### config.mk
export PLATFORM = asap7
export DESIGN_NAME = uart_rx_ctrl
export DESIGN_NICKNAME = d
export VERILOG_FILES = /design/src/rtl/uart_pkg.sv /design/src/rtl/sipo.sv /design/src/rtl/uart_rx_ctrl.sv
export SDC_FILE = /design/constraint.sdc
export NUM_CORES = 1
export LEC_CHECK = 0
export ABC_AREA = 1
export BUFFER_PORTS_ARGS = -buffer_cell BUFx2_ASAP7_75t_R
export CORE_ASPECT_RATIO = 0.6
export CORE_MARGIN = 1
export CORE_UTILIZATION = 55
export CORNER = WC
export DETAILED_ROUTE_END_ITERATION = 7
export GPL_ROUTABILITY_DRIVEN = 0
export GPL_TIMING_DRIVEN = 0
export HOLD_SLACK_MARGIN = 12.0
export PLACE_DENSITY_LB_ADDON = 0.25
export SYNTH_ARGS = -nofsm -noshare
export SYNTH_HDL_FRONTEND = slang
export SYNTH_SLANG_ARGS = --single-unit
### constraint.sdc
# times in ps, capacitances in fF
create_clock -name clk -period 1075 [get_ports clk]
set_clock_uncertainty 5 [all_clocks]
set_input_delay 53.75 -clock clk [delete_from_list [all_inputs] [get_ports clk]]
set_output_delay 53.75 -clock clk [all_outputs]
set_load 0.5 [all_outputs]
### src/rtl/uart_pkg.sv
// uart_pkg: shared UART types and constants; PARITY state exists only with UART_RX_PARITY_EN.
package uart_pkg;
  localparam int W_DATA = 8;
  localparam int OVERSAMPLE_DEF = 16;
  typedef logic [W_DATA-1:0] data_t;
  typedef enum logic [2:0] {
    IDLE,
    START,
    DATA,
`ifdef UART_RX_PARITY_EN
    PARITY,
`endif
    STOP,
    WAIT_HIGH
  } rx_state_e;
endpackage

### src/rtl/sipo.sv
// sipo: 8-bit LSB-first serial-in/parallel-out shift register with even-parity output.
module sipo
  import uart_pkg::*;
(
  input  logic  clk,
  input  logic  enb,
  input  logic  inp,
  output data_t out,
  output logic  parity
);
  // Not reset: eight shifts fully overwrite the contents before use.
  always_ff @(posedge clk)
    if (enb) out <= {inp, out[W_DATA-1:1]};
  assign parity = ^out;
endmodule

### src/rtl/uart_rx_ctrl.sv
// uart_rx_ctrl: UART receive sequencer driving a sipo, with one-entry valid/ready holding register.
// Define UART_RX_PARITY_EN to receive and check an even-parity bit between data and stop.
module uart_rx_ctrl
  import uart_pkg::*;
#(
  parameter int OVERSAMPLE = OVERSAMPLE_DEF
) (
  input  logic  clk,
  input  logic  rst,
  input  logic  rx_i,
  input  logic  baud_tick_i,
  output data_t data_o,
  output logic  valid_o,
  input  logic  ready_i,
  output logic  frame_err_o,
  output logic  parity_err_o,
  output logic  overrun_o
);
  localparam int TW = $clog2(OVERSAMPLE);
  localparam logic [TW-1:0] T_MID = TW'(OVERSAMPLE / 2 - 1);
  localparam logic [TW-1:0] T_END = TW'(OVERSAMPLE - 1);

  rx_state_e state_q, state_d;
  logic sync_q, rx_s_q;
  logic [TW-1:0] tick_q, tick_d;
  logic [2:0] bit_q, bit_d;
  data_t data_q, data_d, sr_out;
  logic valid_q, valid_d, frame_err_q, frame_err_d, overrun_q, overrun_d;
  logic sr_enb, sr_par, mid, smp;
`ifdef UART_RX_PARITY_EN
  logic mis_q, mis_d, parity_err_q, parity_err_d;
  assign parity_err_o = parity_err_q;
`else
  logic unused_par;
  assign unused_par = sr_par;
  assign parity_err_o = 1'b0;
`endif

  sipo u_sipo (
    .clk   (clk),
    .enb   (sr_enb),
    .inp   (rx_s_q),
    .out   (sr_out),
    .parity(sr_par)
  );

  assign mid = baud_tick_i && tick_q == T_MID;
  assign smp = baud_tick_i && tick_q == T_END;
  assign data_o = data_q;
  assign valid_o = valid_q;
  assign frame_err_o = frame_err_q;
  assign overrun_o = overrun_q;

  always_comb begin
    state_d = state_q;
    tick_d = baud_tick_i ? tick_q + TW'(1) : tick_q;
    bit_d = bit_q;
    data_d = data_q;
    valid_d = valid_q & ~ready_i;
    frame_err_d = 1'b0;
    overrun_d = 1'b0;
    sr_enb = 1'b0;
`ifdef UART_RX_PARITY_EN
    mis_d = mis_q;
    parity_err_d = 1'b0;
`endif
    case (state_q)
      IDLE: if (!rx_s_q) begin
        state_d = START;
        tick_d = '0;
      end
      START: if (mid) begin
        state_d = rx_s_q ? IDLE : DATA;
        tick_d = '0;
        bit_d = '0;
      end
      DATA: if (smp) begin
        sr_enb = 1'b1;
        tick_d = '0;
        bit_d = bit_q + 3'd1;
`ifdef UART_RX_PARITY_EN
        state_d = (bit_q == 3'd7) ? PARITY : DATA;
`else
        state_d = (bit_q == 3'd7) ? STOP : DATA;
`endif
      end
`ifdef UART_RX_PARITY_EN
      PARITY: if (smp) begin
        tick_d = '0;
        mis_d = rx_s_q ^ sr_par;
        state_d = STOP;
      end
`endif
      STOP: if (smp) begin
        tick_d = '0;
        state_d = IDLE;
        if (!rx_s_q) begin
          frame_err_d = 1'b1;
          state_d = WAIT_HIGH;
        end
`ifdef UART_RX_PARITY_EN
        else if (mis_q) parity_err_d = 1'b1;
`endif
        else if (!valid_q || ready_i) begin
          data_d = sr_out;
          valid_d = 1'b1;
        end else overrun_d = 1'b1;
      end
      WAIT_HIGH: if (rx_s_q) state_d = IDLE;
      default: state_d = IDLE;
    endcase
  end

  always_ff @(posedge clk or negedge rst)
    if (!rst) begin
      state_q <= IDLE;
      sync_q <= 1'b1;
      rx_s_q <= 1'b1;
      tick_q <= '0;
      bit_q <= '0;
      data_q <= '0;
      valid_q <= 1'b0;
      frame_err_q <= 1'b0;
      overrun_q <= 1'b0;
`ifdef UART_RX_PARITY_EN
      mis_q <= 1'b0;
      parity_err_q <= 1'b0;
`endif
    end else begin
      state_q <= state_d;
      sync_q <= rx_i;
      rx_s_q <= sync_q;
      tick_q <= tick_d;
      bit_q <= bit_d;
      data_q <= data_d;
      valid_q <= valid_d;
      frame_err_q <= frame_err_d;
      overrun_q <= overrun_d;
`ifdef UART_RX_PARITY_EN
      mis_q <= mis_d;
      parity_err_q <= parity_err_d;
`endif
    end
endmodule

==> results of run 1 <==
where the power goes:
part           switching [W]  internal [W]  total (W)
sequential        0.00000630     0.0000308  0.0000372
clock             0.00000874    0.00000875  0.0000175
combinational      0.0000163     0.0000122  0.0000287
total              0.0000313     0.0000518  0.0000834
state kept, by name, indices dropped and copies added, names as in the netlist:
register / flops
u_sipo.out: 8
overrun_o: 1
bit_q: 3
tick_q: 4
sync_q: 1
data_o: 8
valid_o: 1
frame_err_o: 1
state_q: 3
rx_s_q: 1
stage by stage:
step	cell area [sq um]	std cells	power [W]
global route	29.04	263	0.00008623
floorplan	25.86	199	0.00006299
CTS	29.04	263	0.00008371
finish	29.04	263	0.00008337
detailed placement	28.07	252	0.00006664
global placement	28.07	252	0.00006581
how the worst max path moves through the flow:
stage	to	slack, ps
global route	data_o[5]	641
global placement	data_o[4]	670
CTS	data_o[5]	656
floorplan	data_o[0]	692
finish	data_o[5]	657
detailed placement	data_o[5]	660
Yosys cell counts (all sizes together):
library cell and count:
TIELO 1, INV 38, NAND3 12, BUF 4, OA21 10, AOI21 5
AO21 1, NAND2 29, NOR3 2, AND2 3, OAI21 17, XOR2 3
DFFHQN 8, OR4 2, OR3 2, DFFASRHQN 23, TIEHI 1, NOR2 11
AND3 5
area by class of cell:
class | count | share of cell area [%]
inverters | 38 | 5.974
repair buffers | 18 | 4.518
flip-flops and latches | 31 | 38.05
tie cells | 24 | 3.614
multi-input cells | 102 | 39.91
well taps | 38 | 3.815
plain buffers | 4 | 1.506
clock buffers | 8 | 2.610
worst max-delay path, delay by kind of cell (launching register included):
family | cells | cell delay [ps]
AOI/OAI and AO/OA | 1 | 28
buffers and inverters | 1 | 33
DFF | 1 | 131
and+or+nand+nor | 4 | 189
metal layers:
layer  GRT usage, %  share of wire [%]  vias up
M7                0                  0        -
M6                0                  0        0
M5            1.214                1.9        0
M4            2.883                9.5       13
M3            12.49                 45       70
M2            15.43                 43      797
M1                -                  -      612
logic make-up after synthesis:
group / synth area share [%]
other: 0.3513
xor gates and xnor gates: 1.932
buffers and inverters: 8.724
DFF: 44.38
and+or+nand+nor: 29.86
AOI/OAI and AO/OA: 14.75
repair_timing:
item / in CTS / in global routing
hold endpoints to repair: 22 / 0
endpoints found under the setup margin: 0 / 0
hold buffers: 3 / 0
==> reports/metrics.csv, run 1 <==
stage,metric,value,unit
floorplan,initial_core_util,56.19,%
detailed_routing,wl_m2,159,um
critical_path,slowest_delay,131,ps
timing,setup_viol,0,
run_status,status,"finished, final reports clean",
critical_path,critPathCaptureType,flop,
synth,synth.distinct_cells,26,
cts,clk_latency,75,ps
layout,mostFrequentLayoutCells,"INVx1 (34), BUFx2 (26), NAND2x1 (26)",
critical_path,r2r-end,data_o[5],
detailed_routing,routed_wirelength,367,um
pwr,powerDensity,2871,nW/um^2
synth,synth_top_area_share,35.01,%
critical_path,crit_arrival,458,ps
timing,max_slew_margin,46.16,%
global_routing,grt_overflow_total,0,
layout,area_growth,16.63,%
cts,cts_buffer_depth,2,
pwr,leakage,294.8,nW
timing,hold_ws,11.61,ps
detailed_routing,drt_iter0_markers,26,
floorplan,rows,19,
timing,max_freq,2.391,GHz
floorplan,core,44.32,sq um
detailed_routing,wl_m4,35,um
critical_path,crit_required,1115,ps
global_routing,grt_pass1_vias,1496,
placed_design,io_buffer_count,15,
global_routing,grt_pass1_wl,638,um
layout,n_fill_cell,240,
critical_path,ff2ff_setup_slack,657,ps
critical_path,worstRegToRegCells,6,
timing,fin_tns_setup,0,ps
cts,root_buffer,BUFx2,
critical_path,r2r-start,tick_q[0],
detailed_routing,viasPerCell,5.673,
synth,synth_area_leader_cell,DFFASRHQNx1,
placed_design,pre_cts_slack,660.2,ps
cts,clock-sinks,31,
synth,ys_seq_area_share,44.38,%
floorplan,die_h,7.212,um
flow_run,timing.max_cap.violations,0,
floorplan,die_x,10.69,um
global_routing,grt_max_degree,24,
global_routing,grt_usage,6.534,%
critical_path,critical_path_class,flop to flop,
cts,cts_buffers,5,
layout,final_layout_size_suffix_gt1_share,25.78,%
timing,tightestPinTransition,172.3,ps
synth,postSynthAreaPerCell,0.1407,sq um
timing,timing_hold_violations_final,0,
critical_path,crit_path_top_delay_cell,DFFASRHQNx1,
timing,period_needed,418.3,ps
detailed_routing,ant_nets,0,
cts,cts_max_level,2,
detailed_routing,drc,0,
layout,nNetsFinal,229,
min_path,min_path_type,input pin to async pin,
placed_design,hpwlAfterDp,300.1,um
detailed_routing,vias,1492,
layout,insertedDiodeCount,0,
cts,ctsResizeCount,0,
cts,clk_pin_slew,47,ps
synth,ys_ff_latch,31,
critical_path,crit_start,tick_q[0],
timing,rsz0062_at_grt,false,
detailed_routing,drtPass1Iterations,2,
critical_path,start_kind,flop,
pwr,ir_drop,1.071,mV
detailed_routing,wire_per_inst,1.395,um
floorplan,die_area,77.07,sq um
synth,yosysWarnings,1,
floorplan,io_pins,17,
detailed_routing,wl_m3,165,um
critical_path,crit_fanout,9,
timing,fin_ws,656.7,ps
layout,register_area,11.05,sq um
layout,final_common_cell,INVx1,
synth,netlist_area,24.90,sq um
timing,slew_viol_final,0,
cts,postCtsSetupRepairBufs,0,
synth,synth.top_cells.by_area,"DFFASRHQNx1 (35%), DFFHQNx1 (9.4%), NAND2x1 (9.1%)",
synth,syn_inst,177,
cts,cts_tree,done,
layout,final_core_util,65.53,%
timing,min_period_over_period,38.91,%
critical_path,path_cells,"NOR3x2, NAND3x2, INVx2, NAND2x2, OAI21x1, NAND2x1",
layout,multi_input_area,11.59,sq um
Note: power is estimated with default switching activity, not from simulation.
==> inputs of run 2 (changes only) <==
==> constraint.sdc (replaced) <==
# times in ps, capacitances in fF
create_clock -name clk -period 400 [get_ports clk]
set_clock_uncertainty 5 [all_clocks]
set_input_delay 20 -clock clk [delete_from_list [all_inputs] [get_ports clk]]
set_output_delay 20 -clock clk [all_outputs]
set_load 0.5 [all_outputs]
==> reports/metrics.csv, run 2 (same netlist as run 1, synthesis figures left out) <==
stage,metric,value,unit
layout,insertedDiodeCount,0,
critical_path,path_cells,"NOR2x1, AND3x2, INVx1, NOR2x1, NAND3x1, NAND2x1",
layout,nNetsFinal,243,
detailed_routing,wire_per_inst,1.379,um
pwr,switching_share,37.54,%
floorplan,die_x,10.69,um
critical_path,crit_fanout,5,
critical_path,crit_start,state_q[1],
layout,mostFrequentLayoutCells,"BUFx2 (39), INVx1 (32), NAND2x1 (26)",
layout,final_core_util,67.96,%
timing,max_freq,2.573,GHz
timing,fin_tns_setup,0,ps
detailed_routing,routed_wirelength,382,um
cts,cts_buffers,5,
detailed_routing,wl_m3,178,um
critical_path,crit_cells,6,
pwr,powerDensity,7634,nW/um^2
critical_path,critPathCaptureType,flop,
critical_path,crit_top_cell,NOR2x1,
critical_path,slowest_delay,135,ps
timing,min_period_over_period,97.18,%
critical_path,worstRegToRegCells,6,
detailed_routing,drt_iter0_markers,25,
critical_path,crit_arrival,431,ps
pwr,leakage,313.4,nW
placed_design,hpwlAfterDp,300.1,um
critical_path,r2r-end,data_o[6],
critical_path,critical_path_class,flop to flop,
cts,cts_tree,done,
detailed_routing,wl_m2,158,um
critical_path,crit_path_top_delay_cell,DFFASRHQNx1,
cts,root_buffer,BUFx2,
cts,cts_max_level,2,
floorplan,rows,19,
layout,n_fill_cell,243,
timing,hold_ws,23.07,ps
critical_path,path_buf_inv,1,
placed_design,io_buffer_count,15,
detailed_routing,drc,0,
layout,final_layout_size_suffix_gt1_share,30.96,%
global_routing,grt_usage,6.678,%
floorplan,core,44.32,sq um
timing,tightestPinTransition,174.5,ps
timing,setup_viol,0,
critical_path,ff2ff_setup_slack,11,ps
timing,timing_hold_violations_final,0,
critical_path,crit_end,data_o[6],
detailed_routing,viasPerCell,5.718,
pwr,power_frac_comb,37.2,%
cts,cts_buffer_depth,2,
global_routing,grt_pass1_vias,1521,
critical_path,cp_top_family,simple AND/OR/NAND/NOR gates,
pwr,ir_drop,2.987,mV
cts,clock-sinks,31,
pwr,seq_power_share,42.4,%
floorplan,io_pins,17,
flow_run,timing.max_cap.violations,0,
cts,clk_latency,75,ps
layout,final_common_cell,BUFx2,
global_routing,grt_pass1_wl,652,um
detailed_routing,drtPass1Iterations,3,
timing,max_slew_margin,45.45,%
run_status,status,"finished, final reports clean",
detailed_routing,wl_m4,39,um
placed_design,post_dp_cell_area,28.07,sq um
layout,area_growth,20.96,%
floorplan,die_area,77.07,sq um
pwr,p_switching,0.00008631,W
pwr,internal_power,0.0001433,W
pwr,clkPwrFrac,20.4,%
timing,period_needed,388.7,ps
critical_path,start_kind,flop,
floorplan,die_h,7.212,um
detailed_routing,ant_nets,0,
global_routing,grt_overflow_total,0,
global_routing,grt_max_degree,24,
floorplan,initial_core_util,56.19,%
layout,final_area,30.12,sq um
min_path,min_path_type,input pin to flop,
detailed_routing,vias,1584,
critical_path,crit_required,442,ps
timing,slew_viol_final,0,
critical_path,r2r-start,state_q[1],
cts,clk_pin_slew,47,ps
==> run 2: worst min-delay path, cell delays in order <==
cell	delay, ps
BUFx2	19
NOR2x1	50
OAI21x1	32
NAND2x1	10
==> run 2: layer usage <==
| metal | part of all wire [%] | track usage (%) |
|---|---|---|
| M4 | 10 | 2.990 |
| M5 | 1.6 | 1.214 |
| M6 | 0 | 0 |
| M2 | 41 | 15.67 |
| M7 | 0 | 0 |
| M3 | 47 | 12.83 |
==> run 2: repair_timing <==
action	CTS	global route
endpoints found under the hold margin	26	0
resized for setup	0	3
endpoints found under the setup margin	17	18
gates cloned	0	1
hold buffers	8	0
pin swaps	0	1
setup buffers	2	6
==> run 2: metrics by stage <==
stage	power (W)	instances	setup WS (ps)
global placement	0.0001764	252	-4.914
global route	0.0002378	277	-0.3442
detailed placement	0.0001786	252	-14.80
floorplan	0.0001689	199	17.48
CTS	0.0002275	270	0.1923
finish	0.0002299	277	11.28
==> run 2: power groups by stage <==
stage	combinational, W	clock, W	sequential, W
detailed placement	0.0000767	0	0.000102
global route	0.0000897	0.0000494	0.0000987
finish	0.0000856	0.0000469	0.0000975
CTS	0.0000821	0.0000474	0.0000980
floorplan	0.0000687	0	0.000100
global placement	0.0000751	0	0.000101
==> run 2: final cells by class <==
class | instances | area (sq um) | area share, %
repair buffers | 31 | 2.260 | 7.502
tie cells | 24 | 1.050 | 3.485
plain buffers | 4 | 0.4374 | 1.452
multi-input cells | 103 | 11.69 | 38.82
well taps | 38 | 1.108 | 3.679
flip-flops and latches | 31 | 11.05 | 36.69
inverters | 38 | 1.764 | 5.857
clock buffers | 8 | 0.7582 | 2.517
==> run 2: worst min path at each step <==
stage	start	end	slack [ps]	cells after the start
final	ready_i	data_o[7]	23	4
after global routing	ready_i	data_o[7]	23	4
after CTS	ready_i	data_o[7]	21	4
after detailed placement	rx_i	sync_q	22	1
after global placement	rx_i	sync_q	22	1
after floorplan	rst	rx_s_q	-28	0
==> inputs of run 3 (changes only) <==
--- a/config.mk
+++ b/config.mk
@@ -11,11 +11,12 @@
 export CORE_MARGIN = 1
 export CORE_UTILIZATION = 55
 export CORNER = WC
+export CTS_BUF_LIST = BUFx16f_ASAP7_75t_R
 export DETAILED_ROUTE_END_ITERATION = 7
 export GPL_ROUTABILITY_DRIVEN = 0
 export GPL_TIMING_DRIVEN = 0
 export HOLD_SLACK_MARGIN = 12.0
-export PLACE_DENSITY_LB_ADDON = 0.25
+export PLACE_DENSITY = 0.76
 export SYNTH_ARGS = -nofsm -noshare
 export SYNTH_HDL_FRONTEND = slang
 export SYNTH_SLANG_ARGS = --single-unit
==> reports/metrics.csv, run 3 (same netlist as run 1, synthesis figures left out) <==
stage,metric,value,unit
floorplan,io_pins,17,
critical_path,crit_required,415,ps
timing,timing_hold_violations_final,0,
detailed_routing,wire_per_inst,1.524,um
critical_path,crit_arrival,403,ps
global_routing,grtUsagem4,2.509,%
critical_path,path_cells,"BUFx6f, INVx2, NOR2x1, AND3x1, INVx1, NOR2x2, NAND3x1, NAND2x1",
global_routing,grt_pass1_wl,681,um
floorplan,initial_core_util,56.19,%
pwr,powerDensity,9159,nW/um^2
flow_run,timing.max_cap.violations,0,
layout,final_area,30.62,sq um
layout,final_layout_size_suffix_gt1_share,28.14,%
detailed_routing,ant_nets,0,
timing,tightestPinTransition,174.6,ps
critical_path,crit_path_top_delay_cell,DFFASRHQNx1,
placed_design,pre_cts_slack,-15.65,ps
global_routing,grt_use_m2,16.60,%
floorplan,rows,19,
cts,clk_pin_slew,14,ps
global_routing,grt_use_m3,14.07,%
pwr,ir_drop,4.117,mV
run_status,status,"finished, final reports clean",
timing,max_freq,2.576,GHz
critical_path,start_kind,flop,
timing,slew_viol_final,0,
timing,min_period_over_period,97.04,%
detailed_routing,vias,1596,
detailed_routing,drtPass1Iterations,3,
cts,cts_tree,done,
layout,mostFrequentLayoutCells,"INVx1 (33), NAND2x1 (26), BUFx2 (23), DFFASRHQNx1 (23), TIEHIx1 (23)",
timing,setup_viol,0,
detailed_routing,viasPerCell,5.933,
global_routing,grt_pass1_vias,1480,
placed_design,dp_cells,252,
cts,cts_max_level,2,
placed_design,post_dp_cell_area,28.07,sq um
detailed_routing,drc,0,
cts,clk_latency,54,ps
layout,area_growth,22.95,%
timing,period_needed,388.2,ps
layout,insertedDiodeCount,0,
min_path,min_path_type,input pin to async pin,
global_routing,grt_max_degree,24,
cts,cts_buffer_depth,2,
detailed_routing,drt_iter0_markers,17,
placed_design,hpwlAfterDp,301.3,um
floorplan,die_x,10.69,um
detailed_routing,routed_wirelength,410,um
layout,final_common_cell,INVx1,
global_routing,grt_overflow_total,0,
floorplan,die_area,77.07,sq um
critical_path,crit_fanout,6,
critical_path,critPathCaptureType,flop,
global_routing,busiest_layer,M2,
layout,stdcell_count,269,
pwr,leakage,332.2,nW
timing,max_slew_margin,45.43,%
critical_path,critical_path_class,flop to flop,
cts,clock-sinks,31,
global_routing,grt_usage,7.093,%
placed_design,io_buffer_count,15,
critical_path,slowest_delay,84,ps
cts,cts_buffers,5,
cts,root_buffer,BUFx16f,
timing,rsz0062_at_grt,true,
timing,fin_ws,11.84,ps
floorplan,core,44.32,sq um
floorplan,die_h,7.212,um
layout,nNetsFinal,235,
## run 3: changes by cell type in the layout (fill, tap and decap cells not counted)
cell and change:
BUFx3 +2, AND3x1 +1, AND3x2 -1, BUFx2 -16, BUFx16f +5, NOR2x1 -1, INVx1 +1, BUFx10 -1
BUFx4f -1, NOR2x2 +1, INVx2 +2
## run 3: path summary, 6_finish.rpt
path | start | endpoint | slack (ps) | cells after the start
worst max-delay path | state_q[2] | data_o[5] | 12 | 8
worst min-delay path | rst | tick_q[3] | 13 | 2
worst max register to register | state_q[2] | data_o[5] | 12 | 8
worst min register to register | sync_q | rx_s_q | 64 | 1
max in group asynchronous | rst | sync_q | 296 | 2
min in group clk | rx_i | sync_q | 17 | 3
## run 3: layer usage
| metal | wire, um | vias to the layer above |
|---|---|---|
| M1 | - | 625 |
| M2 | 167 | 880 |
| M3 | 199 | 79 |
| M4 | 37 | 12 |
| M5 | 6 | 0 |
| M6 | 0 | 0 |
| M7 | 0 | - |
## run 3: final cells by class
class                      count  area, sq um
clock inverter                 3       0.1458
tie                           24        1.050
clock buffer                   5        1.604
buffer                         4       0.4374
timing repair buffer          23        1.706
inverter                      38        1.779
fill                         205        13.71
sequential                    31        11.05
multi-input combinational    103        11.74
tap                           38        1.108
## run 3: worst max-delay path: cells and delay by family, from the launching register on
kind                   cells  cell delay (ps)
buffers and inverters      3               91
AND/OR/NAND/NOR            5              170
flip-flops                 1               84
## run 3: through the flow
| stage | TNS (ps) | util [%] | total power, W | hold WS [ps] |
|---|---|---|---|---|
| floorplan | 0 | - | 0.0001689 | -27.84 |
| global placement | -29.18 | 63.32 | 0.0001763 | 21.91 |
| detailed placement | -97.06 | 63.32 | 0.0001785 | 22.15 |
| CTS | 0 | 68.45 | 0.0002795 | 15.60 |
| global route | -7.930 | 69.08 | 0.0002888 | 15.68 |
| finish | 0 | 69.08 | 0.0002804 | 13.44 |
## run 3: repair_timing
action / 4_1_cts / 5_1_grt
setup buffers: 4 / 1
pin swaps: 1 / 0
endpoints found under the setup margin: 9 / 10
gates resized for setup: 0 / 4
hold buffers: 3 / 0
endpoints found under the hold margin: 22 / 0
cloned: 0 / 1
## run 3: report_power, final
part / internal [W] / switching [W]
logic: 0.0000350 / 0.0000474
clock network: 0.0000684 / 0.0000302
registers: 0.0000839 / 0.0000153
total: 0.000187 / 0.0000929
